**config.mk**
```make
export PLATFORM = ihp-sg13g2
export DESIGN_NAME = hash_difficulty_filter
export DESIGN_NICKNAME = d
export VERILOG_FILES = /design/src/rtl/hash_filter_pkg.sv /design/src/rtl/hash_difficulty_filter_zero_count_chunk.sv /design/src/rtl/hash_difficulty_filter.sv
export SDC_FILE = /design/constraint.sdc
export NUM_CORES = 1
export LEC_CHECK = 0
export ABC_AREA = 1
export CORE_MARGIN = 20
export CORE_UTILIZATION = 55
export CTS_CLUSTER_SIZE = 7
export DETAILED_ROUTE_END_ITERATION = 8
export DONT_BUFFER_PORTS = 1
export GPL_TIMING_DRIVEN = 0
export HOLD_SLACK_MARGIN = 0.05
export PLACE_DENSITY = 0.78
export SYNTH_ARGS = -nofsm -noshare
export SYNTH_HDL_FRONTEND = slang
export SYNTH_HIERARCHICAL = 1
export SYNTH_SLANG_ARGS = --single-unit
```
**constraint.sdc**
```tcl
create_clock -name clk -period 4.7 [get_ports clk]
set_input_delay 0.47 -clock clk [delete_from_list [all_inputs] [get_ports clk]]
set_output_delay 0.47 -clock clk [all_outputs]
set_load 0.01 [all_outputs]
```
**src/rtl/hash_filter_pkg.sv**
```systemverilog
// Shared constants and the stage-1 entry layout for the hash difficulty filter
// and the validator, sized at the default hash and chunk widths.
package hash_filter_pkg;

    localparam logic MODE_LEADING  = 1'b0;
    localparam logic MODE_TRAILING = 1'b1;

    localparam int HASH_DATA_W  = 128;
    localparam int HASH_CHUNK_W = 16;
    localparam int HASH_CNT_W   = $clog2(HASH_DATA_W + 1);
    localparam int HASH_NCHUNK  = HASH_DATA_W / HASH_CHUNK_W;
    localparam int HASH_CZ_W    = $clog2(HASH_CHUNK_W + 1);

    typedef struct packed {
        logic [HASH_DATA_W-1:0]                 hash;
        logic [HASH_CNT_W-1:0]                  difficulty;
        logic                                   mode;
        logic [HASH_NCHUNK-1:0][HASH_CZ_W-1:0]  chunk_cnt;
        logic [HASH_NCHUNK-1:0]                 chunk_zero;
    } s1_entry_t;

endpackage

```
**src/rtl/hash_difficulty_filter_zero_count_chunk.sv**
```systemverilog
// Combinational leading-zero counter for one chunk; trailing-zero counts are
// obtained by feeding it the bit-reversed chunk.
module zero_count_chunk #(
    parameter int CHUNK_W = 16,
    parameter int ZW      = $clog2(CHUNK_W + 1)
) (
    input  logic [CHUNK_W-1:0] chunk_i,
    output logic [ZW-1:0]      zeros_o,
    output logic               all_zero_o
);

    // Scan upward so the highest set bit is the last writer.
    always_comb begin
        zeros_o = ZW'(CHUNK_W);
        for (int i = 0; i < CHUNK_W; i++) begin
            if (chunk_i[i]) begin
                zeros_o = ZW'(CHUNK_W - 1 - i);
            end else begin
                zeros_o = zeros_o;
            end
        end
    end

    assign all_zero_o = (chunk_i == {CHUNK_W{1'b0}});

endmodule

```
**src/rtl/hash_difficulty_filter.sv**
```systemverilog
// Two-stage hash difficulty filter with valid/ready on both sides.
// Optional pass/drop statistics counters are built when HASH_FILTER_STATS_EN is defined.
module hash_difficulty_filter
    import hash_filter_pkg::*;
#(
    parameter int DATA_W  = HASH_DATA_W,
    parameter int CHUNK_W = HASH_CHUNK_W,
    parameter int CNT_W   = $clog2(DATA_W + 1)
) (
    input  logic              clk,
    input  logic              rst,
    input  logic              i_valid,
    output logic              i_ready,
    input  logic [DATA_W-1:0] i_hash,
    input  logic [CNT_W-1:0]  i_difficulty,
    input  logic              i_mode,
    output logic              o_valid,
    input  logic              o_ready,
    output logic [DATA_W-1:0] o_hash,
    output logic [CNT_W-1:0]  o_zeros,
    output logic              o_dropped
`ifdef HASH_FILTER_STATS_EN
    ,
    input  logic              i_stats_clr,
    output logic [31:0]       o_pass_cnt,
    output logic [31:0]       o_drop_cnt
`endif
);

    localparam int NCH = DATA_W / CHUNK_W;
    localparam int CZW = $clog2(CHUNK_W + 1);

    typedef struct packed {
        logic [DATA_W-1:0]          hash;
        logic [CNT_W-1:0]           difficulty;
        logic                       mode;
        logic [NCH-1:0][CZW-1:0]    chunk_cnt;
        logic [NCH-1:0]             chunk_zero;
    } s1_t;

    logic [NCH-1:0][CHUNK_W-1:0] ord_chunk_s;
    logic [NCH-1:0][CZW-1:0]     chunk_cnt_s;
    logic [NCH-1:0]              chunk_zero_s;

    s1_t               s1_q, s1_d;
    logic              s1_valid_q, s1_valid_d;
    logic              o_valid_q, o_valid_d;
    logic [DATA_W-1:0] o_hash_q, o_hash_d;
    logic [CNT_W-1:0]  o_zeros_q, o_zeros_d;
    logic              o_dropped_q, o_dropped_d;

    logic              s2_free_s, accept_s, advance_s, pass_s, walk_done_s;
    logic [CNT_W-1:0]  total_s;

    // Present chunks in scan order: MSB-first for leading, bit-reversed LSB-first for trailing.
    always_comb begin
        ord_chunk_s = {DATA_W{1'b0}};
        for (int c = 0; c < NCH; c++) begin
            for (int b = 0; b < CHUNK_W; b++) begin
                if (i_mode == MODE_TRAILING) begin
                    ord_chunk_s[c][b] = i_hash[c*CHUNK_W + CHUNK_W - 1 - b];
                end else begin
                    ord_chunk_s[c][b] = i_hash[DATA_W - 1 - c*CHUNK_W - (CHUNK_W - 1 - b)];
                end
            end
        end
    end

    for (genvar g = 0; g < NCH; g++) begin : g_chunk
        zero_count_chunk #(.CHUNK_W(CHUNK_W), .ZW(CZW)) u_zc (
            .chunk_i    (ord_chunk_s[g]),
            .zeros_o    (chunk_cnt_s[g]),
            .all_zero_o (chunk_zero_s[g])
        );
    end

    assign s2_free_s = !o_valid_q || o_ready;
    assign i_ready   = !s1_valid_q || s2_free_s;
    assign accept_s  = i_valid && i_ready;
    assign advance_s = s1_valid_q && s2_free_s;

    // Sum whole-zero chunks up to and including the first non-zero one.
    always_comb begin
        total_s     = {CNT_W{1'b0}};
        walk_done_s = 1'b0;
        for (int c = 0; c < NCH; c++) begin
            if (!walk_done_s) begin
                total_s     = total_s + CNT_W'(s1_q.chunk_cnt[c]);
                walk_done_s = !s1_q.chunk_zero[c];
            end else begin
                total_s     = total_s;
            end
        end
        pass_s = (total_s >= s1_q.difficulty);
    end

    // Stage-1 next state: load on accept, empty when its entry moves on.
    always_comb begin
        s1_d       = s1_q;
        s1_valid_d = s1_valid_q;
        if (accept_s) begin
            s1_valid_d         = 1'b1;
            s1_d.hash          = i_hash;
            s1_d.difficulty    = i_difficulty;
            s1_d.mode          = i_mode;
            s1_d.chunk_cnt     = chunk_cnt_s;
            s1_d.chunk_zero    = chunk_zero_s;
        end else if (advance_s) begin
            s1_valid_d = 1'b0;
        end else begin
            s1_valid_d = s1_valid_q;
        end
    end

    // Output stage next state: failing entries pulse o_dropped instead of loading.
    always_comb begin
        o_valid_d   = o_valid_q;
        o_hash_d    = o_hash_q;
        o_zeros_d   = o_zeros_q;
        o_dropped_d = 1'b0;
        if (advance_s) begin
            o_valid_d   = pass_s;
            o_dropped_d = !pass_s;
            if (pass_s) begin
                o_hash_d  = s1_q.hash;
                o_zeros_d = total_s;
            end else begin
                o_hash_d  = o_hash_q;
                o_zeros_d = o_zeros_q;
            end
        end else if (s2_free_s) begin
            o_valid_d = 1'b0;
        end else begin
            o_valid_d = o_valid_q;
        end
    end

    // Pipeline registers.
    always_ff @(posedge clk or negedge rst) begin
        if (!rst) begin
            s1_q        <= {$bits(s1_t){1'b0}};
            s1_valid_q  <= 1'b0;
            o_valid_q   <= 1'b0;
            o_hash_q    <= {DATA_W{1'b0}};
            o_zeros_q   <= {CNT_W{1'b0}};
            o_dropped_q <= 1'b0;
        end else begin
            s1_q        <= s1_d;
            s1_valid_q  <= s1_valid_d;
            o_valid_q   <= o_valid_d;
            o_hash_q    <= o_hash_d;
            o_zeros_q   <= o_zeros_d;
            o_dropped_q <= o_dropped_d;
        end
    end

    assign o_valid   = o_valid_q;
    assign o_hash    = o_hash_q;
    assign o_zeros   = o_zeros_q;
    assign o_dropped = o_dropped_q;

`ifdef HASH_FILTER_STATS_EN
    logic [31:0] pass_cnt_q, pass_cnt_d, drop_cnt_q, drop_cnt_d;

    // Saturating counters; clear has priority over a coincident increment.
    always_comb begin
        pass_cnt_d = pass_cnt_q;
        drop_cnt_d = drop_cnt_q;
        if (i_stats_clr) begin
            pass_cnt_d = 32'd0;
            drop_cnt_d = 32'd0;
        end else begin
            if (o_valid_q && o_ready && (pass_cnt_q != 32'hFFFF_FFFF)) begin
                pass_cnt_d = pass_cnt_q + 32'd1;
            end else begin
                pass_cnt_d = pass_cnt_q;
            end
            if (o_dropped_d && (drop_cnt_q != 32'hFFFF_FFFF)) begin
                drop_cnt_d = drop_cnt_q + 32'd1;
            end else begin
                drop_cnt_d = drop_cnt_q;
            end
        end
    end

    // Statistics registers.
    always_ff @(posedge clk or negedge rst) begin
        if (!rst) begin
            pass_cnt_q <= 32'd0;
            drop_cnt_q <= 32'd0;
        end else begin
            pass_cnt_q <= pass_cnt_d;
            drop_cnt_q <= drop_cnt_d;
        end
    end

    assign o_pass_cnt = pass_cnt_q;
    assign o_drop_cnt = drop_cnt_q;
`endif

endmodule

```
==> results of run 1 <==
[state kept, by name, indices dropped and copies added (netlist names)]
name / count
o_dropped: 1
o_hash: 128
o_valid: 1
o_zeros: 8
s1_q: 183
s1_valid_q: 1
[routing by layer]
metal,global-route usage,vias up,wire length (um)
Metal4,0.01791,26,7641
Metal1,-,8763,-
Metal2,0.3082,8289,41900
Metal3,0.2019,848,38140
Metal5,0,-,132
[per-stage QoR]
stage	std cells	hold slack, ps	total power, uW	TNS, ps	worst slack [ps]
after floorplan	2519	268.2	5169	0	1048
after global placement	2519	279.2	5407	0	505.3
after detailed placement	2649	281.5	5495	-98280	-1123
after CTS	2708	189.6	7946	0	4.420
after global routing	2748	185.0	8218	-15290	-228.9
final	2748	223.0	7978	0	176.7
[synthesized netlist by cell type (all sizes together)]
cell type and count:
nor4 8, xnor2 21, nor2 86, nor2b 27
and2 2, nand2b 23, dfrbpq 322, nand2 842
nand3 154, buf 159, xor2 6, nand4 137
o21ai 275, a21oi 89, mux2 21, inv 343
a21o 4
[power by group through the flow]
stage	Clock, uW	Sequential (uW)	Combinational, uW
3_3_place_gp	0	4550	861
2_1_floorplan	0	4450	723
4_1_cts	2460	4530	948
5_1_grt	2560	4560	1090
6_report	2470	4520	991
3_5_place_dp	0	4560	938
[layout by cell type, fill, tap and decap left out]
| master | n |
|---|---|
| buf_4 | 15 |
| nor2_2 | 4 |
| a21oi_2 | 19 |
| inv_4 | 11 |
| buf_16 | 67 |
| mux2_1 | 21 |
| and2_1 | 2 |
| nor2_1 | 82 |
| xnor2_1 | 21 |
| inv_2 | 43 |
| a21o_1 | 4 |
| nor4_1 | 8 |
| nand2b_2 | 2 |
| nand3_1 | 154 |
| nand2_2 | 397 |
| buf_8 | 31 |
| a21oi_1 | 70 |
| dfrbpq_2 | 2 |
| nand2b_1 | 21 |
| nor2b_2 | 1 |
| dfrbpq_1 | 320 |
| nand2_1 | 445 |
| xor2_1 | 6 |
| buf_2 | 54 |
| nor2b_1 | 26 |
| nand4_1 | 137 |
| buf_1 | 221 |
| inv_1 | 289 |
| o21ai_1 | 275 |
[path summary, 6_finish.rpt]
check | cells after the start | slack (ps) | from | endpoint
min in group asynchronous | 0 | 320 | rst | s1_q[56]
worst max-delay path | 47 | 180 | s1_q[14] | o_hash[39]
max in group asynchronous | 0 | 3930 | rst | s1_q[152]
worst min-delay path | 1 | 220 | o_ready | o_valid
worst max register to register | 47 | 180 | s1_q[14] | o_hash[39]
worst min register to register | 2 | 290 | s1_q[123] | s1_q[123]
[timing repair]
action                                  4_1_cts  5_1_grt
gates cloned                                  0        0
pin swaps                                     3       54
setup buffers                                 2       42
gates resized for setup                      23       68
endpoints found under the setup margin      132      134
[final cells by class]
class | count | area (um2)
Buffer | 157 | 2001
Clock buffer | 57 | 2390
Timing Repair Buffer | 174 | 1691
Inverter | 343 | 2005
Fill cell | 3223 | 23720
Sequential cell | 322 | 15780
Multi-Input combinational cell | 1695 | 15880
[logic make-up after synthesis]
group	count (synthesis)	synth area share
and+or+nand+nor	1279	0.3258
buffers and inverters	502	0.1133
AOI/OAI and AO/OA	368	0.09679
DFF	322	0.4424
xor gates and xnor gates	27	0.01099
muxes	21	0.01069
[worst register-to-register path, delay by kind of cell (launching register included)]
family                    cells  stage delay [ps]
and+or+nand+nor              29             2360
DFF                           1              180
xor gates and xnor gates      4              510
AOI/OAI and AO/OA             3              230
buffers and inverters        11             1110
==> results.yml, run 1 <==
run_status:
  status: "finished, final reports clean"
run:
  max-cap-violations: 0
place:
  place_congestion: 0.5446
  dp.final_hpwl_um: 70120
  portBuffers: 0
  placed_area_um2: 36600
synth:
  syn_avg_cell_area_um2: 14.15
  syn_nets: 2660
  synth_cell_types: 27
  netlist_area_um2: 35650
  synth-seq-area-share: 0.4424
  synth_top_area_cell: "dfrbpq_1"
  synthDominantCellAreaShare: 0.4424
  synth.area.top_cells: "dfrbpq_1 44%, nand2_2 12%, nand2_1 9.2%"
  ys_ff_latch: 322
  yosysWarnings: 11
  netlist_instances: 2519
timing:
  setup_viol: 0
  fin_crit_sh: 0.9624
  slew_violations: 0
  fanout_violations: 0
  slew_headroom: 0.7317
  clock.fmax_mhz: 221.1
  worst_slew_pin_slew_ps: 672.7
  skew_ps: 21.31
  fin_crit_ps: 4523
  rsz0062_at_grt: "true"
  hold_viol: 0
route:
  dr.first_iter.drc_count: 1337
  via_per_inst: 6.523
  route.antenna.remaining_nets: 0
  vias: 17926
  drc_errors: 0
  drt-pass1-iter-count: 5
  wl_per_cell_um: 31.96
  totalWireLength_um: 87810
floorplan:
  die_height_um: 294.6
  ios: 280
  taps: 0
  dieArea_um2: 86790
  start_util: 0.5617
  std_cell_rows: 66
  coreArea_um2: 63470
  die_w_um: 294.6
clock_network:
  h-tree-depth: 3
  clkTransAtPathRegs_ps: 30
  clock_sinks: 322
  insertion_delay_ps: 340
  clockBufferDepth: 3
  holdBufCountCts: 0
  cts_buffers: 55
  cts_tree: "done"
  root_buffer: "buf_8"
setup_path:
  required_ps: 4910
  cp_slowest_cell: "dfrbpq_1"
  crit_top_cell: "nand2_2"
  cp_max_fo: 8
  criticalPathCategory: "flop to flop"
  cp-end-kind: "flop"
  cp_num_buf_inv: 11
  critical-path-max-stage-delay_ps: 180
  cpLargestDelayFamily: "simple AND/OR/NAND/NOR gates"
  arrival_ps: 4730
  cp-start-kind: "flop"
global_routing:
  grt_max_degree: 323
  grt_usage: 0.1289
  grt_antenna_before_repair: 0
  grt_pass1_vias: 17314
  grt_overflow_total: 0
  grt_pass1_wl_um: 128000
power:
  p_switching_uw: 1732
  clkPwrFrac: 0.310
  p_seq_frac: 0.566
  p_int_uw: 6245
  irDropWorstVdd_mv: 15.47
  leakagePower_uw: 1.759
  switching_share: 0.2170
  comb_power_share: 0.124
  p_per_area_nw_per_um2: 200.7
finish:
  drive_gt1_frac: 0.2351
  final_area_um2: 39750
  final_net_count: 2889
  fin_util: 0.6262
  area_growth_pct: 11.48
  n_antenna_cell: 0
worst_hold_path:
  hp-class: "input pin to flop"
(Power assumes the default switching activity.)
==> inputs of run 2 (changes only) <==
--- a/config.mk
+++ b/config.mk
@@ -7,13 +7,13 @@
 export LEC_CHECK = 0
 export ABC_AREA = 1
 export CORE_MARGIN = 20
-export CORE_UTILIZATION = 55
+export CORE_UTILIZATION = 30
 export CTS_CLUSTER_SIZE = 7
 export DETAILED_ROUTE_END_ITERATION = 8
 export DONT_BUFFER_PORTS = 1
 export GPL_TIMING_DRIVEN = 0
 export HOLD_SLACK_MARGIN = 0.05
-export PLACE_DENSITY = 0.78
+export PLACE_DENSITY = 0.49
 export SYNTH_ARGS = -nofsm -noshare
 export SYNTH_HDL_FRONTEND = slang
 export SYNTH_HIERARCHICAL = 1
==> run 2 against run 1 <==
Cell count increased by 0.25%. Critical path type unchanged. Largest power group unchanged. Die area increased by 71%. Clock power increased by 8.5%.
==> results.yml, run 2 (synthesis results as in run 1) <==
run_status:
  status: "finished, final reports clean"
setup_path:
  cp_slowest_cell: "dfrbpq_1"
  critical-path-max-stage-delay_ps: 190
  cp-end-kind: "flop"
  required_ps: 4870
  arrival_ps: 4700
  crit_top_cell: "nand3_1"
  criticalPathCategory: "flop to flop"
  cp_max_fo: 8
  cp-start-kind: "flop"
finish:
  largest_register_ff_count: 183
  top_register: "s1_q"
  n_antenna_cell: 0
  drive_gt1_frac: 0.2497
  final_area_um2: 41020
  final_net_count: 2896
  mostFrequentLayoutCells: "427 x nand2_1, 415 x nand2_2, 321 x dfrbpq_1"
  area_growth_pct: 15.06
  layout_commonest_cell: "nand2_1"
  fill_cells: 7599
  final_cells: 2755
place:
  portBuffers: 0
  place_congestion: 0.5350
  placed_area_um2: 36600
  dp.final_hpwl_um: 82480
  dp.cells: 2649
route:
  drc_errors: 0
  totalWireLength_um: 101400
  highest_layer: "Metal5"
  wl_metal4_um: 2719
  dr.first_iter.drc_count: 942
  via_per_inst: 6.293
  vias: 17336
  route.antenna.remaining_nets: 0
  wl_metal3_um: 47150
  wl_per_cell_um: 36.79
  drt-pass1-iter-count: 5
  wl_metal2_um: 51410
clock_network:
  clkTransAtPathRegs_ps: 20
  root_buffer: "buf_16"
  h-tree-depth: 3
  clock_sinks: 322
  holdBufCountCts: 0
  cts_buffers: 55
  cts_tree: "done"
  insertion_delay_ps: 300
  clockBufferDepth: 3
timing:
  skew_ps: 14.81
  slew_headroom: 0.7793
  hold_ws_ps: 274.2
  fanout_violations: 0
  hold_viol: 0
  rsz0062_at_grt: "true"
  worst_slew_pin_slew_ps: 553.4
  fin_crit_ps: 4533
  slew_violations: 0
  clock.fmax_mhz: 220.6
  setup_viol: 0
  fin_crit_sh: 0.9644
floorplan:
  ios: 280
  die_height_um: 384.7
  start_util: 0.3045
  die_w_um: 384.7
  std_cell_rows: 90
  dieArea_um2: 148000
  taps: 0
  coreArea_um2: 117100
global_routing:
  grt_usage: 0.08632
  grt_overflow_total: 0
  grt_pass1_wl_um: 141200
  grt_max_degree: 323
  grt_antenna_before_repair: 0
  grt_pass1_vias: 17310
run:
  max-cap-violations: 0
power:
  p_per_area_nw_per_um2: 200.8
  leakagePower_uw: 5.016
  irDropWorstVdd_mv: 8.180
worst_hold_path:
  hp-class: "input pin to flop"
[run 2: stage by stage]
step / power, uW / TNS, ps / worst slack (ps) / utilization
final: 8237 / 0 / 167.3 / 0.3504
after global routing: 8536 / -24740 / -230.8 / 0.3504
after CTS: 8226 / 0 / 0.1612 / 0.3354
after detailed placement: 5543 / -93260 / -1076 / 0.3126
after global placement: 5484 / 0 / 290.4 / 0.3045
after floorplan: 5169 / 0 / 1048 / -
[run 2: cell type report]
class / count / area (um2) / share of cell area
multi-input cells: 1695 / 15940 / 0.3886
flip-flops and latches: 322 / 15780 / 0.3846
clock buffers: 57 / 2586 / 0.06303
repair buffers: 179 / 2475 / 0.06033
plain buffers: 159 / 2243 / 0.05467
inverters: 343 / 2003 / 0.04883
[run 2: worst paths after layout]
kind / start / end / slack (ps) / cells past startpoint
worst max-delay path: s1_q[14] / o_hash[49] / 170 / 48
min in group asynchronous: rst / o_hash[2] / 380 / 0
max in group asynchronous: rst / s1_q[142] / 3960 / 0
worst min-delay path: o_ready / o_valid / 270 / 1
worst min register to register: s1_q[126] / s1_q[126] / 290 / 2
worst max register to register: s1_q[14] / o_hash[49] / 170 / 48
[run 2: power by group]
group          internal (uW)  switching, uW  total, uW
Sequential              4240            301       4540
Combinational            421            598       1020
Clock                   1760            915       2680
Total                   6420           1810       8240
[run 2: repair_timing]
action	in CTS	in global routing
gates resized for setup	28	162
gates cloned	0	0
setup buffers	2	47
setup endpoints to repair	132	136
pin swaps	3	54
[run 2: layer usage]
metal   vias to the layer above  GRT usage
Metal4                       10  0.0008772
Metal3                      434     0.1470
Metal2                     8099     0.2025
Metal5                        -          0
Metal1                     8793          -
[run 2: worst max-delay path: cells and delay by family (launching register included)]
family                    cells  cell delay (ps)
AOI/OAI and AO/OA             5              560
DFF                           1              190
and+or+nand+nor              24             1920
buffers and inverters        16             1400
xor gates and xnor gates      3              330
==> inputs of run 3 (changes only) <==
--- a/config.mk
+++ b/config.mk
@@ -7,13 +7,13 @@
 export LEC_CHECK = 0
 export ABC_AREA = 1
 export CORE_MARGIN = 20
-export CORE_UTILIZATION = 30
+export CORE_UTILIZATION = 64
 export CTS_CLUSTER_SIZE = 7
 export DETAILED_ROUTE_END_ITERATION = 8
 export DONT_BUFFER_PORTS = 1
 export GPL_TIMING_DRIVEN = 0
 export HOLD_SLACK_MARGIN = 0.05
-export PLACE_DENSITY = 0.49
+export PLACE_DENSITY = 0.88
 export SYNTH_ARGS = -nofsm -noshare
 export SYNTH_HDL_FRONTEND = slang
 export SYNTH_HIERARCHICAL = 1
==> run 3 against run 2 <==
Design area decreased by 1.0%. Core utilization grew 40 points. Combinational power barely moved. Die area down 49%. Global-route usage up 6.4 points. Sequential power hardly changed. Critical endpoint is now o_hash[8]. Cell count is the same. Clock-buffer cell count unchanged. Critical path type unchanged. Highest routed layer unchanged.
==> results.yml, run 3 (synthesis results as in run 1) <==
finish:
  n_antenna_cell: 0
  area_growth_pct: 13.85
  final_net_count: 2896
  top_register: "s1_q"
  mostFrequentLayoutCells: "430 x nand2_1, 412 x nand2_2, 319 x dfrbpq_1"
  largest_register_ff_count: 183
  fill_cells: 2173
  drive_gt1_frac: 0.2490
  final_area_um2: 40590
  layout_commonest_cell: "nand2_1"
  fin_util: 0.7470
  final_cells: 2755
clock_network:
  insertion_delay_ps: 330
  clkTransAtPathRegs_ps: 30
  clock_sinks: 322
  root_buffer: "buf_8"
  clockBufferDepth: 3
  h-tree-depth: 3
  cts_tree: "done"
  cts_buffers: 55
timing:
  skew_ps: 13.67
  clock.fmax_mhz: 217.0
  hold_viol: 0
  fin_crit_ps: 4608
  fin_crit_sh: 0.9803
  setup_viol: 0
  slew_violations: 0
  slew_headroom: 0.8141
  worst_slew_pin_slew_ps: 466.0
  rsz0062_at_grt: "true"
  fanout_violations: 0
setup_path:
  required_ps: 4900
  cp_slowest_cell: "nand4_1"
  worstSetupEndpoint: "o_hash[8]"
  crit_top_cell: "nand3_1"
  cp-start-kind: "flop"
  timing.rr.end: "o_hash[8]"
  startpoint: "s1_q[8]"
  ff2ff_path_depth: 43
  rrSetupSlack_ps: 90
  r2r_start: "s1_q[8]"
  criticalPathCategory: "flop to flop"
  critical-path-max-stage-delay_ps: 210
  cp-end-kind: "flop"
  cp_max_fo: 8
  arrival_ps: 4810
power:
  leakagePower_uw: 1.215
  irDropWorstVdd_mv: 3.808
  p_per_area_nw_per_um2: 198.6
  power_uw: 8063
place:
  place_congestion: 0.6052
  dp.final_hpwl_um: 71660
  placed_area_um2: 36600
  portBuffers: 0
  dp.cells: 2649
floorplan:
  taps: 0
  coreArea_um2: 54340
  die_w_um: 276.0
  dieArea_um2: 76190
  std_cell_rows: 61
  ios: 280
  start_util: 0.6561
  die_height_um: 276.0
global_routing:
  grt_usage: 0.1508
  grt_pass1_vias: 17575
  grt_antenna_before_repair: 0
  grt_max_degree: 323
  grt_overflow_total: 0
  grt_pass1_wl_um: 132900
route:
  wl_per_cell_um: 34.21
  drt-pass1-iter-count: 5
  dr.first_iter.drc_count: 1834
  route.antenna.remaining_nets: 0
  via_per_inst: 6.936
  wl_metal4_um: 9711
  vias: 19108
  totalWireLength_um: 94240
  wl_metal2_um: 44130
  wl_metal3_um: 40160
  drc_errors: 0
run_status:
  status: "finished, final reports clean"
worst_hold_path:
  hold_path_depth: 1
  hp-class: "input pin to flop"
run:
  max-cap-violations: 0
-- run 3: cell types whose count changed in the layout (fill, tap and decap cells not counted), moves of 2 or more --
cell and change:
nand2_1 +3, buf_8 +4, buf_16 -13, dfrbpq_2 +2, buf_4 -3, dfrbpq_1 -2, buf_2 +9, buf_1 +3
nand2_2 -3
-- run 3: worst min path at each step --
stage / start / slack, ps / to
final: o_ready / 240 / o_valid
after global routing: o_ready / 210 / o_valid
after CTS: o_ready / 220 / o_valid
after global placement: s1_q[124] / 280 / s1_q[124]
after detailed placement: s1_q[62] / 280 / s1_q[62]
after floorplan: s1_q[100] / 270 / s1_q[100]
-- run 3: routing by layer --
metal	global-route usage	part of all wire
Metal4	0.01602	0.10
Metal2	0.3688	0.47
Metal3	0.2336	0.43
Metal5	0.0003593	0.0025
-- run 3: power by group --
part / switching (uW) / internal, uW / total (uW)
Clock: 859 / 1610 / 2470
Combinational: 641 / 410 / 1050
Sequential: 303 / 4230 / 4540
-- run 3: worst max-delay path: cells and delay by family, from the launching register on --
family                 cells  cell delay, ps
buffers and inverters     10            1170
XOR/XNOR                   1             140
AO/OA/AOI/OAI              4             500
flip-flops                 1             200
AND/OR/NAND/NOR           28            2460
-- run 3: layout make-up --
| cell class | count | area (um2) | area share |
|---|---|---|---|
| flip-flops and latches | 322 | 15780 | 0.3887 |
| inverters | 343 | 2007 | 0.04944 |
| plain buffers | 155 | 1956 | 0.04819 |
| repair buffers | 183 | 2522 | 0.06213 |
| multi-input cells | 1695 | 15940 | 0.3926 |
| clock buffers | 57 | 2390 | 0.05887 |
-- run 3: metrics by stage --
stage / setup WS [ps] / hold slack, ps / setup TNS (ps)
2_1_floorplan: 1048 / 268.2 / 0
3_5_place_dp: -942.6 / 282.3 / -78260
3_3_place_gp: 461.8 / 278.1 / 0
4_1_cts: 20.96 / 219.0 / 0
6_report: 92.38 / 238.2 / 0
5_1_grt: -332.2 / 206.3 / -35970
-- run 3: what timing repair did --
action                                  CTS  global route
pin swaps                                 4            47
resized for setup                        29           148
setup buffers                             3            50
hold buffers                              0             0
endpoints found under the setup margin  132           138
